### src/rtl/mux_pkg.sv
// Shared constants and helpers for the registered N-way channel multiplexer.
package mux_pkg;

  localparam logic MODE_EXPLICIT = 1'b0;
  localparam logic MODE_RR       = 1'b1;

  function automatic int clog2(input int value);
    int result;
    int v;
    result = 0;
    v      = value - 1;
    while (v > 0) begin
      result = result + 1;
      v      = v >> 1;
    end
    return result;
  endfunction

endpackage

### src/rtl/mux_n_reg_rr_arbiter.sv
// Rotate-priority arbiter: first requester at or after ptr, wrapping modulo CHANNELS.
module rr_arbiter
  import mux_pkg::*;
#(
  parameter  int CHANNELS = 4,
  localparam int SEL_W    = (clog2(CHANNELS) < 1) ? 1 : clog2(CHANNELS)
) (
  input  logic [CHANNELS-1:0] req,
  input  logic [SEL_W-1:0]    ptr,
  output logic [SEL_W-1:0]    grant,
  output logic                grant_found
);

  // One extra bit so ptr+i never overflows before the modulo fold.
  always_comb begin : search
    logic [SEL_W:0] sum;
    sum         = '0;
    grant       = '0;
    grant_found = 1'b0;
    for (int i = 0; i < CHANNELS; i++) begin
      sum = {1'b0, ptr} + (SEL_W+1)'(i);
      if (sum >= (SEL_W+1)'(CHANNELS)) begin
        sum = sum - (SEL_W+1)'(CHANNELS);
      end else begin
        sum = sum;
      end
      if (!grant_found && req[sum[SEL_W-1:0]]) begin
        grant_found = 1'b1;
        grant       = sum[SEL_W-1:0];
      end else begin
        grant_found = grant_found;
      end
    end
  end

endmodule

### src/rtl/mux_n_reg.sv
// Registered N-way data mux with per-channel valid/ready, explicit or round-robin selection.
module mux_n_reg
  import mux_pkg::*;
#(
  parameter  int WIDTH    = 8,
  parameter  int CHANNELS = 4,
  localparam int SEL_W    = (clog2(CHANNELS) < 1) ? 1 : clog2(CHANNELS)
) (
  input  logic                      clk,
  input  logic                      rst_n,
  input  logic [CHANNELS*WIDTH-1:0] in_data,
  input  logic [CHANNELS-1:0]       in_valid,
  output logic [CHANNELS-1:0]       in_ready,
  input  logic [SEL_W-1:0]          select,
  input  logic                      rr_mode,
  output logic [WIDTH-1:0]          out_data,
  output logic [SEL_W-1:0]          out_chan,
  output logic                      out_valid,
  input  logic                      out_ready
);

  logic [WIDTH-1:0] out_data_q,  out_data_d;
  logic [SEL_W-1:0] out_chan_q,  out_chan_d;
  logic             out_valid_q, out_valid_d;
  logic [SEL_W-1:0] ptr_q,       ptr_d;

  logic [SEL_W-1:0] rr_grant;
  logic             rr_found;
  logic             sel_hit;
  logic [SEL_W-1:0] grant;
  logic             grant_found;
  logic [WIDTH-1:0] grant_data;
  logic             load_en;

  rr_arbiter #(.CHANNELS(CHANNELS)) u_arb (
    .req         (in_valid),
    .ptr         (ptr_q),
    .grant       (rr_grant),
    .grant_found (rr_found)
  );

  assign load_en = !out_valid_q || out_ready;

  // An out-of-range select never matches any channel, so it yields no grant.
  always_comb begin
    sel_hit = 1'b0;
    for (int k = 0; k < CHANNELS; k++) begin
      if (select == SEL_W'(k)) begin
        sel_hit = in_valid[k];
      end else begin
        sel_hit = sel_hit;
      end
    end
    if (rr_mode == MODE_RR) begin
      grant       = rr_grant;
      grant_found = rr_found;
    end else begin
      grant       = select;
      grant_found = sel_hit;
    end
  end

  always_comb begin
    grant_data = '0;
    in_ready   = '0;
    for (int k = 0; k < CHANNELS; k++) begin
      if (grant == SEL_W'(k)) begin
        grant_data  = in_data[k*WIDTH +: WIDTH];
        in_ready[k] = rst_n && load_en && grant_found;
      end else begin
        in_ready[k] = 1'b0;
      end
    end
  end

  always_comb begin
    out_data_d  = out_data_q;
    out_chan_d  = out_chan_q;
    out_valid_d = out_valid_q;
    ptr_d       = ptr_q;
    if (load_en && grant_found) begin
      out_data_d  = grant_data;
      out_chan_d  = grant;
      out_valid_d = 1'b1;
      if (rr_mode == MODE_RR) begin
        ptr_d = (grant == SEL_W'(CHANNELS-1)) ? '0 : grant + SEL_W'(1);
      end else begin
        ptr_d = ptr_q;
      end
    end else if (load_en) begin
      out_valid_d = 1'b0;
    end else begin
      out_valid_d = out_valid_q;
    end
  end

  always_ff @(posedge clk or negedge rst_n) begin
    if (!rst_n) begin
      out_data_q  <= '0;
      out_chan_q  <= '0;
      out_valid_q <= 1'b0;
      ptr_q       <= '0;
    end else begin
      out_data_q  <= out_data_d;
      out_chan_q  <= out_chan_d;
      out_valid_q <= out_valid_d;
      ptr_q       <= ptr_d;
    end
  end

  assign out_data  = out_data_q;
  assign out_chan  = out_chan_q;
  assign out_valid = out_valid_q;

endmodule

### config.mk
export PLATFORM = ihp-sg13g2
export DESIGN_NAME = mux_n_reg
export DESIGN_NICKNAME = d
export VERILOG_FILES = /design/src/rtl/mux_pkg.sv /design/src/rtl/mux_n_reg_rr_arbiter.sv /design/src/rtl/mux_n_reg.sv
export SDC_FILE = /design/constraint.sdc
export NUM_CORES = 1
export LEC_CHECK = 0
export BUFFER_PORTS_ARGS = -buffer_cell sg13g2_buf_2
export CORE_ASPECT_RATIO = 1.1
export CORE_MARGIN = 22
export CORE_UTILIZATION = 40
export CTS_BUF_LIST = sg13g2_buf_8
export DETAILED_ROUTE_END_ITERATION = 10
export GPL_ROUTABILITY_DRIVEN = 0
export PLACE_DENSITY = 0.78
export SLEW_MARGIN = 25
export SYNTH_ARGS = -nofsm -noshare
export SYNTH_HDL_FRONTEND = slang
export SYNTH_SLANG_ARGS = --single-unit
### constraint.sdc
create_clock -name clk -period 2 [get_ports clk]
set_clock_uncertainty 0.1 [all_clocks]
set_input_delay 0.2 -clock clk [delete_from_list [all_inputs] [get_ports clk]]
set_output_delay 0.2 -clock clk [all_outputs]
set_load 0.02 [all_outputs]
# Word-level counts from Yosys, hierarchy flattened
# Index checks and enable logic that the tools add are counted.
# word_totals
mem_count,0
in_bits,42
wordCells,78
romBits,0
regBits,13
ramBits,0
latchBits,0
out_inout_bits,15
# classes
div,0
n_eq_ne,6
bitwise_logic,0
n_lt_le_gt_ge,8
reduce_logical,15
shift,0
mux,37
add_sub_neg,8
n_mul,0
# op_table
cell,n
8-bit 2-to-1 mux,4
2-bit 2-to-1 mux,10
1-bit 2-to-1 mux,19
"2-bit by 3-bit < comparator with 1-bit output, second input constant",4
"3-bit >= comparator, second input constant",3
1-bit binary-select mux with 2-bit select,4
"2-bit equality test, second input constant",4
"2-bit by 1-bit subtractor with 2-bit output, second input constant",4
"2-bit by 2-bit adder with 3-bit output, second input constant",2
1-bit logical AND,6
"2-bit by 1-bit equality test with 1-bit output, second input constant",2
1-bit logical NOT,4
2-bit logical NOT,2
"2-bit by 1-bit adder with 3-bit output, second input constant",1
"2-bit by 3-bit >= comparator with 1-bit output, second input constant",1
"2-bit by 1-bit adder with 2-bit output, second input constant",1
2-bit AND reduction,1
2-bit nonzero test,1
1-bit logical OR,1

# Longest topological paths before layout
# Gate-level depths: netlist of run 1.
# logic_depth
word_depth,20
ltp_mapped,8
mapped_depth_nobuf,6

# Cells and area by module
# Synthesis of run 1 repeated with hierarchy kept, for this count alone.
# hier_totals
cells_unflattened,68
area_unflattened_um2,1582.2
# by_module_without_submodules
module,area_per_inst_um2,cells_per_inst,seq_area_each_um2,instances
mux_n_reg,1446.1,54,636.9,1
rr_arbiter,136.1,14,0.0,1

# Worst setup path after synthesis of run 1
# Ideal clock, no wire load.
# synth_path
kind,register -> output
from,register ptr_q[1]
to,output in_ready[0]
arrival_time_ns,1.072
required_time_ns,1.700
path_slack_ns,0.628
path_stages_with_launch,8
n_path_buf,1
cell_sequence,dfrbpq_1 > mux2_2 > nor2_1 > nor3_1 > a21oi_2 > buf_2 > nand3_1 > nor2_1
# synth_between
elab_chain_cells,17
elab_cells_between_ends,42
classes_between,7 x add/sub; 4 x order compare; 23 x mux; 8 x reduce/logical
# synth_rtl
item,line_no,text
start: declaration,mux_n_reg.sv:25,"logic [SEL_W-1:0] ptr_q, ptr_d;"
start signal: assignment,mux_n_reg.sv:107,ptr_q <= ptr_d;
"parallel branches: the longest is 16 deep, another holds 2-bit by 1-bit adder with 3-bit output",n/a,
1-bit 2-to-1 mux *,mux_n_reg.sv:67,if (grant == SEL_W'(k)) begin
end: declaration,mux_n_reg.sv:13,"output logic [CHANNELS-1:0] in_ready,"
# Mark *: on every way between the ends. The select of a mux whose other input is x is not followed.

# Worst setup path in the final report of run 1
# layout_path
from,register ptr_q[1]
to,register out_data_q[2] (netlist: out_data[2])
# layout_between
elab_chain_cells,20
elab_cells_between_ends,48
classes_between,7 x add/sub; 4 x order compare; 3 x eq/ne; 26 x mux; 8 x reduce/logical
# layout_rtl
item,line_no,text
"parallel branches: the longest is 20 deep, another holds 2-bit by 1-bit adder with 3-bit output",n/a,
end signal: assignment,mux_n_reg.sv:104,out_data_q <= out_data_d;
end: declaration,mux_n_reg.sv:22,"logic [WIDTH-1:0] out_data_q, out_data_d;"
# Parallel ways; which one is timed is not known. The select of a mux whose other input is x is not followed.
# A chain may end at the register's enable or synchronous reset.

==> results.yml, run 1 <==
grt:
  overflow: 0
  grtUsageTotal_pct: 5.19
  grt_pass1_vias: 1001
  grt_pass1_wl_um: 6800
  antenna_found_initial: 0
  grt_max_degree: 9
floorplanning:
  die_w_um: 107
  die_h_um: 113
  pin_count: 57
  start_util_pct: 41.1
  rows: 18
  fp.dieArea_sq_um: 12100
  taps: 0
  core-area_sq_um: 4250
timing:
  fin_setup_tns_ns: 0
  finalHoldViolations: 0
  rsz0062_at_grt: "no"
  fin_crit_ns: 1.63
  max_slew_margin_pct: 87.7
  fmax_mhz: 613
  maxSlewViolCount: 0
  period_share_pct: 81.6
  tightest_slew_ns: 0.308
  setup_viol: 0
  drv_fanout: 0
detailed_routing:
  wl_metal2_um: 2460
  dr_wl_metal3_um: 2190
  wire_per_inst_um: 30.2
  drt_iter0_markers: 89
  via_per_inst: 5.83
  first_pass_iters: 4
  vias: 898
  antenna_left: 0
  wl_um: 4660
  drc: 0
  dr_wl_metal4_um: 15
final_layout:
  final_area_sq_um: 2290
  syn_to_final_growth_pct: 31.5
  drive_above_1_share_pct: 43.5
  diodes: 0
  final_nets: 197
  fillers: 234
  instances_no_fill: 154
  post-route-util_pct: 54.0
yosys:
  synth_area_sq_um: 1740
  seq_area_frac_synth_pct: 36.5
  synth_top_area_cell: "dfrbpq_1"
  ys.flop_type: "dfrbpq_1"
  synth.area.top_cells: "dfrbpq_1, mux4_1, mux2_1"
  synth_top_cell_area_share_pct: 36.5
  synth_common_cells: "dfrbpq_1, nor2_1, mux2_1, mux4_1"
  ys_types: 27
  yosys_warnings: 1
  synth-seq-cells: 13
  syn_avg_cell_area_sq_um: 18.7
  yosys.cell_count.top_type: "dfrbpq_1"
  syn-num-nets: 135
  synth_cells: 93
setup_path:
  cp-end-kind: "flop"
  critical_path_buf_inv_count: 0
  crit_type: "reg -> reg"
  cp_cell_sequence: "nand2_1 > a221oi_1 > a21oi_2 > a21oi_2 > mux4_1 > mux2_1"
  slowest_delay_ns: 0.30
  critPathLaunchType: "flop"
  worstPathRequired_ns: 1.91
  timing.critical_path.max_delay_family: "compound AO/OA/AOI/OAI gates"
  critPathMostFrequentCell: "a21oi_2"
  crit_fanout: 8
  cpMaxStageDelayCell: "mux4_1"
  cp.arrival_ns: 1.54
hold_path:
  hp-class: "reg -> reg"
placed_design:
  place_hpwl_um: 4070
  place_inst: 150
  port-buffer-count: 56
  place_area_sq_um: 2220
clock_network:
  postCtsHoldBufs: 0
  cts_buffers: 3
  cts_tree: "done"
  clockBufferDepth: 2
  postCtsSetupBuffers: 0
  cts.sinks: 13
  clk_latency_ns: 0.13
  path_clk_slew_ns: 0.03
  htree_levels: 1
  root_buffer: "buf_8"
  post_cts_resized: 0
power_and_ir_drop:
  clockPowerShare_pct: 16.8
  p_sw_share_pct: 26.0
  power_frac_seq_pct: 48.4
  comb_power_share_pct: 34.7
  intPower_mw: 0.760
  peakVddDrop_v: 0.00363
  p_sw_mw: 0.267
  powerDensity_nw_per_um2: 448
  total_leakage_power_nw: 140
run:
  cap_violations: 0
outcome:
  status: "finished clean"
[metal layers]
layer	part of all wire (%)	vias to the layer above	track usage [%]
Metal1	-	482	-
Metal2	53	412	13.2
Metal3	47	4	8.21
Metal4	0.32	0	0
Metal5	0	-	0
[sequential cells by signal, summed over array words and instances, names as in the netlist]
signal and cells:
out_chan 2, out_valid 1, out_data 8, ptr_q 2
[kinds of logic after synthesis]
logic type             count (synthesis)  synth area share (%)
AND/OR/NAND/NOR                       31                  15.8
XOR/XNOR                               1                 0.832
flip-flops                            13                  36.5
buffers and inverters                 11                  6.45
multiplexers                          18                  28.1
AO/OA/AOI/OAI                         19                  12.3
[power groups by stage]
stage / Clock [mW] / Combinational, mW / Sequential (mW)
CTS: 0.174 / 0.361 / 0.498
global route: 0.186 / 0.383 / 0.504
global placement: 0 / 0.350 / 0.495
floorplan: 0 / 0.204 / 0.530
detailed placement: 0 / 0.361 / 0.499
finish: 0.173 / 0.357 / 0.497
[final cells by class]
class                   instances  area [sq um]  area share, %
flip-flops and latches         13           637           27.8
inverters                       6          32.7           1.42
multi-input cells              69           994           43.4
repair buffers                 62           553           24.1
clock inverters                 1          5.44          0.237
clock buffers                   3          70.8           3.09
[tightest hold or removal path: stages (launching register included)]
cell	delay [ns]
dfrbpq_1	0.17
nor2_1	0.06
a21oi_1	0.03
[layout by cell type (no fill, tap or decap), types with 2 or more instances in the layout]
| cell type | count |
|---|---|
| a21o_1 | 2 |
| a21oi_1 | 4 |
| a21oi_2 | 4 |
| a221oi_1 | 2 |
| buf_1 | 5 |
| buf_2 | 57 |
| buf_8 | 3 |
| dfrbpq_1 | 13 |
| inv_1 | 7 |
| mux2_1 | 8 |
| mux2_2 | 2 |
| mux4_1 | 8 |
| nand2_1 | 3 |
| nand2b_1 | 4 |
| nor2_1 | 10 |
| nor2b_1 | 3 |
| nor3_1 | 3 |
| o21ai_1 | 6 |
| or2_1 | 2 |
[final timing paths]
check                                         from                      end  slack [ns]  cells after the start
max reg2reg                   ptr_q[1]$_DFFE_PN0P_  out_data[2]$_DFFE_PN0P_        0.37                      6
min reg2reg                out_chan[1]$_DFFE_PN0P_  out_chan[1]$_DFFE_PN0P_        0.20                      2
max                           ptr_q[1]$_DFFE_PN0P_  out_data[2]$_DFFE_PN0P_        0.37                      6
max in group asynchronous                    rst_n  out_data[0]$_DFFE_PN0P_        1.28                      2
min                        out_chan[1]$_DFFE_PN0P_  out_chan[1]$_DFFE_PN0P_        0.20                      2
min in group asynchronous                    rst_n  out_data[4]$_DFFE_PN0P_        0.23                      1
[metrics by stage]
step / hold slack, ns / worst slack [ns] / power [mW]
after floorplan: 0.197 / 0.628 / 0.734
after global placement: 0.180 / 0.361 / 0.845
after detailed placement: 0.195 / 0.289 / 0.860
after CTS: 0.204 / 0.376 / 1.03
after global routing: 0.221 / 0.266 / 1.07
final: 0.203 / 0.367 / 1.03
Power figures use the tool's default switching activity.
==> inputs of run 2 (changes only) <==
--- a/config.mk
+++ b/config.mk
@@ -12,7 +12,7 @@
 export CTS_BUF_LIST = sg13g2_buf_8
 export DETAILED_ROUTE_END_ITERATION = 10
 export GPL_ROUTABILITY_DRIVEN = 0
-export PLACE_DENSITY = 0.78
+export PLACE_DENSITY = 0.8
 export SLEW_MARGIN = 25
 export SYNTH_ARGS = -nofsm -noshare
 export SYNTH_HDL_FRONTEND = slang
==> constraint.sdc (replaced) <==
create_clock -name clk -period 1.5 [get_ports clk]
set_clock_uncertainty 0.1 [all_clocks]
set_input_delay 0.15 -clock clk [delete_from_list [all_inputs] [get_ports clk]]
set_output_delay 0.15 -clock clk [all_outputs]
set_load 0.02 [all_outputs]
==> run 2 against run 1 <==
Compared with the run above:
- sequential cell count unchanged
- global-route usage about the same
- combinational power increased by 35%
- critical endpoint is now in_ready[0]
- largest power group unchanged
==> results.yml, run 2 (same netlist as run 1, synthesis figures left out) <==
floorplanning:
  pin_count: 57
  start_util_pct: 41.1
  fp.dieArea_sq_um: 12100
  die_w_um: 107
  taps: 0
  core-area_sq_um: 4250
  rows: 18
  die_h_um: 113
power_and_ir_drop:
  power_mw: 1.37
  total_leakage_power_nw: 133
  peakVddDrop_v: 0.00373
  powerDensity_nw_per_um2: 582
detailed_routing:
  vias: 919
  drc: 0
  antenna_left: 0
  wire_per_inst_um: 28.2
  wl_metal2_um: 2160
  dr_wl_metal3_um: 2280
  wl_um: 4540
  first_pass_iters: 4
  via_per_inst: 5.71
  highest_layer: "Metal4"
  dr_wl_metal4_um: 98
  drt_iter0_markers: 53
final_layout:
  diodes: 0
  ff_latch_area_sq_um: 637
  fillers: 242
  post-route-util_pct: 55.5
  final_area_sq_um: 2360
  final_cell_mix: "buf_2, dfrbpq_1, nor2_1"
  drive_above_1_share_pct: 44.1
  multi_input_area_sq_um: 1000
  final_nets: 204
  final_common_cell: "buf_2"
  syn_to_final_growth_pct: 35.2
  largest_reg_flops: 8
clock_network:
  cts_buffers: 3
  clockBufferDepth: 2
  path_clk_slew_ns: 0.03
  cts_tree: "done"
  postCtsHoldBufs: 0
  htree_levels: 1
  root_buffer: "buf_8"
  cts.sinks: 13
  clk_latency_ns: 0.13
outcome:
  status: "finished clean"
setup_path:
  cp.arrival_ns: 1.16
  r2r_cells: 7
  cp_cell_sequence: "nand2_1 > a221oi_1 > a221oi_1 > buf_2 > nor2_1 > buf_2"
  slowest_delay_ns: 0.25
  cp-end-kind: "output port"
  critPathLaunchType: "flop"
  crit_type: "reg -> out"
  critical_path_buf_inv_count: 2
  cpMaxStageDelayCell: "dfrbpq_1"
  worstPathRequired_ns: 1.25
  path_depth: 6
  crit_fanout: 7
  timing.critical_path.max_delay_family: "compound AO/OA/AOI/OAI gates"
timing:
  fin_setup_tns_ns: 0
  tightest_slew_ns: 0.207
  drv_fanout: 0
  max_slew_margin_pct: 91.7
  maxSlewViolCount: 0
  fmax_mhz: 709
  finalHoldViolations: 0
  setup_viol: 0
  period_share_pct: 94.0
  rsz0062_at_grt: "no"
  fin_crit_ns: 1.41
grt:
  grt_pass1_wl_um: 6600
  antenna_found_initial: 0
  grt_max_degree: 9
  grtUsageTotal_pct: 5.17
  grt_pass1_vias: 986
  overflow: 0
run:
  cap_violations: 0
hold_path:
  hp-class: "in -> async"
placed_design:
  place_area_sq_um: 2240
  place_hpwl_um: 4090
  port-buffer-count: 56
## run 2: path summary, 6_finish.rpt
check / startpoint / to / slack (ns)
max: ptr_q[1]$_DFFE_PN0P_ / in_ready[0] / 0.09
min: rst_n / out_chan[0]$_DFFE_PN0P_ / 0.13
max reg2reg: ptr_q[1]$_DFFE_PN0P_ / out_data[4]$_DFFE_PN0P_ / 0.09
min reg2reg: out_data[5]$_DFFE_PN0P_ / out_data[5]$_DFFE_PN0P_ / 0.20
max in group asynchronous: rst_n / ptr_q[1]$_DFFE_PN0P_ / 0.74
min in group clk: out_ready / out_valid$_DFFE_PN0P_ / 0.20
## run 2: final cells by class
cell class	count	share of cell area, %
Sequential cell	13	27.0
Timing Repair Buffer	69	25.9
Clock inverter	1	0.231
Multi-Input combinational cell	69	42.5
Inverter	6	1.39
Clock buffer	3	3.00
## run 2: power by group
| group | total (mW) | switching [mW] | internal (mW) |
|---|---|---|---|
| sequential | 0.660 | 0.0466 | 0.614 |
| combinational | 0.482 | 0.222 | 0.260 |
| clock | 0.230 | 0.0806 | 0.149 |
## run 2: layer usage
metal | track usage (%) | up-vias
Metal5 | 0 | -
Metal4 | 0 | 0
Metal3 | 8.76 | 21
Metal2 | 12.4 | 403
Metal1 | - | 495
## run 2: stage by stage
step | worst slack, ns | hold WS [ns] | cells
3_5_place_dp | 0.0336 | 0.185 | 153
6_report | 0.0899 | 0.125 | 161
4_1_cts | 0.0415 | 0.121 | 161
2_1_floorplan | 0.178 | 0.147 | 93
5_1_grt | 0.00117 | 0.129 | 161
3_3_place_gp | 0.0721 | 0.179 | 153
## run 2: repair_timing
item | 4_1_cts | 5_1_grt
setup buffers | 4 | 0
setup endpoints to repair | 3 | 4
hold endpoints to repair | 0 | 0
pin swaps | 1 | 0
resized for setup | 0 | 1
## run 2: worst reg2reg max path: stages (launching register included)
cell and delay [ns]:
dfrbpq_1 0.25, nand2_1 0.11, a221oi_1 0.20, a21oi_2 0.08
a21oi_2 0.09, buf_2 0.12, mux4_1 0.24, mux2_1 0.11
==> inputs of run 3 (changes only) <==
--- a/config.mk
+++ b/config.mk
@@ -6,14 +6,13 @@
 export NUM_CORES = 1
 export LEC_CHECK = 0
 export BUFFER_PORTS_ARGS = -buffer_cell sg13g2_buf_2
-export CORE_ASPECT_RATIO = 1.1
 export CORE_MARGIN = 22
 export CORE_UTILIZATION = 40
-export CTS_BUF_LIST = sg13g2_buf_8
 export DETAILED_ROUTE_END_ITERATION = 10
 export GPL_ROUTABILITY_DRIVEN = 0
-export PLACE_DENSITY = 0.8
+export PLACE_DENSITY = 0.79
 export SLEW_MARGIN = 25
 export SYNTH_ARGS = -nofsm -noshare
 export SYNTH_HDL_FRONTEND = slang
+export SYNTH_HIERARCHICAL = 1
 export SYNTH_SLANG_ARGS = --single-unit
==> constraint.sdc (replaced) <==
create_clock -name clk -period 1.8 [get_ports clk]
set_clock_uncertainty 0.1 [all_clocks]
set_input_delay 0.18 -clock clk [delete_from_list [all_inputs] [get_ports clk]]
set_output_delay 0.18 -clock clk [all_outputs]
set_load 0.02 [all_outputs]
==> run 3 against run 2 <==
Compared with the run above:
- sequential power is 19% lower
- worst setup slack better by 0.072 ns
- via count is 18% lower
- routed wire length is 5.2% lower
- largest power group unchanged
==> results.yml, run 3 <==
outcome:
  status: "finished clean"
detailed_routing:
  dr_wl_metal3_um: 1790
  antenna_left: 0
  wl_um: 4300
  dr_wl_metal4_um: 44
  drt_iter0_markers: 32
  wire_per_inst_um: 32.9
  drc: 0
  wl_metal2_um: 2470
  via_per_inst: 5.77
  first_pass_iters: 4
  vias: 756
timing:
  fin_setup_tns_ns: 0
  setup_viol: 0
  tightest_slew_ns: 0.281
  period_share_pct: 91.0
  fin_crit_ns: 1.64
  fmax_mhz: 610
  maxSlewViolCount: 0
  rsz0062_at_grt: "no"
  finalHoldViolations: 0
  max_slew_margin_pct: 88.8
  drv_fanout: 0
  fin_hold_ws_ns: 0.104
  final.setup.worst_slack_ns: 0.162
final_layout:
  largest_reg_flops: 8
  final_common_cell: "buf_2"
  syn_to_final_growth_pct: 33.7
  diodes: 0
  final_cell_mix: "buf_2, mux2_1, dfrbpq_1"
  final_area_sq_um: 2120
  drive_above_1_share_pct: 48.9
  final_nets: 174
floorplanning:
  die_h_um: 107
  core-area_sq_um: 3770
  pin_count: 57
  start_util_pct: 41.9
  taps: 0
  die_w_um: 107
  fp.dieArea_sq_um: 11400
  rows: 16
clock_network:
  cts_buffers: 3
  path_clk_slew_ns: 0.09
  htree_levels: 1
  clockBufferDepth: 2
  postCtsHoldBufs: 0
  postCtsSetupBuffers: 0
  cts_tree: "done"
  root_buffer: "buf_2"
  clk_latency_ns: 0.18
  cts.sinks: 13
placed_design:
  place_hpwl_um: 3780
  place_ws_ns: 0.238
  port-buffer-count: 56
  place_area_sq_um: 2080
run:
  cap_violations: 0
grt:
  grtUsageTotal_pct: 5.08
  antenna_found_initial: 0
  grt_pass1_wl_um: 6050
  overflow: 0
  grt_pass1_vias: 818
  grt_max_degree: 9
yosys:
  ys_types: 23
  ys.flop_type: "dfrbpq_1"
  synth_area_sq_um: 1580
  yosys_warnings: 4
  syn_avg_cell_area_sq_um: 23.3
  synth_common_cells: "dfrbpq_1, mux2_1, mux4_1"
  synth_cells: 68
  synth.area.top_cells: "dfrbpq_1, mux4_1, mux2_1"
  seq_area_frac_synth_pct: 40.3
  synth-seq-cells: 13
  syn-num-nets: 110
  synth_top_area_cell: "dfrbpq_1"
  synth_top_cell_area_share_pct: 40.3
power_and_ir_drop:
  peakVddDrop_v: 0.00241
  powerDensity_nw_per_um2: 468
  total_leakage_power_nw: 117
setup_path:
  worstPathRequired_ns: 1.52
  cp-end-kind: "output port"
  critPathLaunchType: "flop"
  crit_type: "reg -> out"
  crit_fanout: 8
  cp.arrival_ns: 1.36
hold_path:
  hp-class: "in -> async"
run 3: worst paths after layout:
path	endpoint	slack (ns)	cells after the start	start
max in group asynchronous	out_data[1]$_DFFE_PN0P_	1.22	2	rst_n
hold reg to reg	out_data[3]$_DFFE_PN0P_	0.23	1	out_data[3]$_DFFE_PN0P_
hold / removal	ptr_q[0]$_DFFE_PN0P_	0.10	1	rst_n
min in group clk	out_valid$_DFFE_PN0P_	0.12	3	out_ready
setup / recovery	in_ready[3]	0.16	5	ptr_q[1]$_DFFE_PN0P_
setup reg to reg	out_data[6]$_DFFE_PN0P_	0.31	5	ptr_q[1]$_DFFE_PN0P_
run 3: timing repair:
action,4_1_cts,5_1_grt
hold endpoints to repair,0,0
setup endpoints to repair,0,2
gates resized for setup,0,1
run 3: cell families after synthesis:
family | share of synthesized area [%]
XOR/XNOR | 0.917
AND/OR/NAND/NOR | 10.6
multiplexers | 36.6
buffers and inverters | 5.05
flip-flops | 40.3
AO/OA/AOI/OAI | 6.65
run 3: critical path: stages (launching register included):
cell and delay (ns):
dfrbpq_1 0.26, mux2_1 0.18, a221oi_1 0.19, a21o_2 0.25, and4_1 0.19, buf_2 0.11
run 3: routing by layer:
| layer | track usage, % | part of all wire [%] |
|---|---|---|
| Metal5 | 0 | 0 |
| Metal4 | 0 | 1.0 |
| Metal3 | 7.47 | 42 |
| Metal2 | 13.7 | 57 |
run 3: layout make-up:
class	count	area (sq um)
flip-flops and latches	13	637
clock buffers	3	27.2
clock inverters	1	5.44
multi-input cells	48	867
fillers	210	1660
inverters	4	27.2
repair buffers	62	552
run 3: where the power goes:
group / internal [mW] / switching (mW) / total (mW)
sequential: 0.498 / 0.0336 / 0.532
clock: 0.0355 / 0.0672 / 0.103
combinational: 0.198 / 0.158 / 0.356
run 3: per-stage QoR:
step	util, %	std cells	total power, mW
finish	56.1	131	0.990
global route	56.1	131	1.03
CTS	56.0	131	0.999
detailed placement	55.1	127	0.902
global placement	55.1	127	0.887
floorplan	-	68	0.771
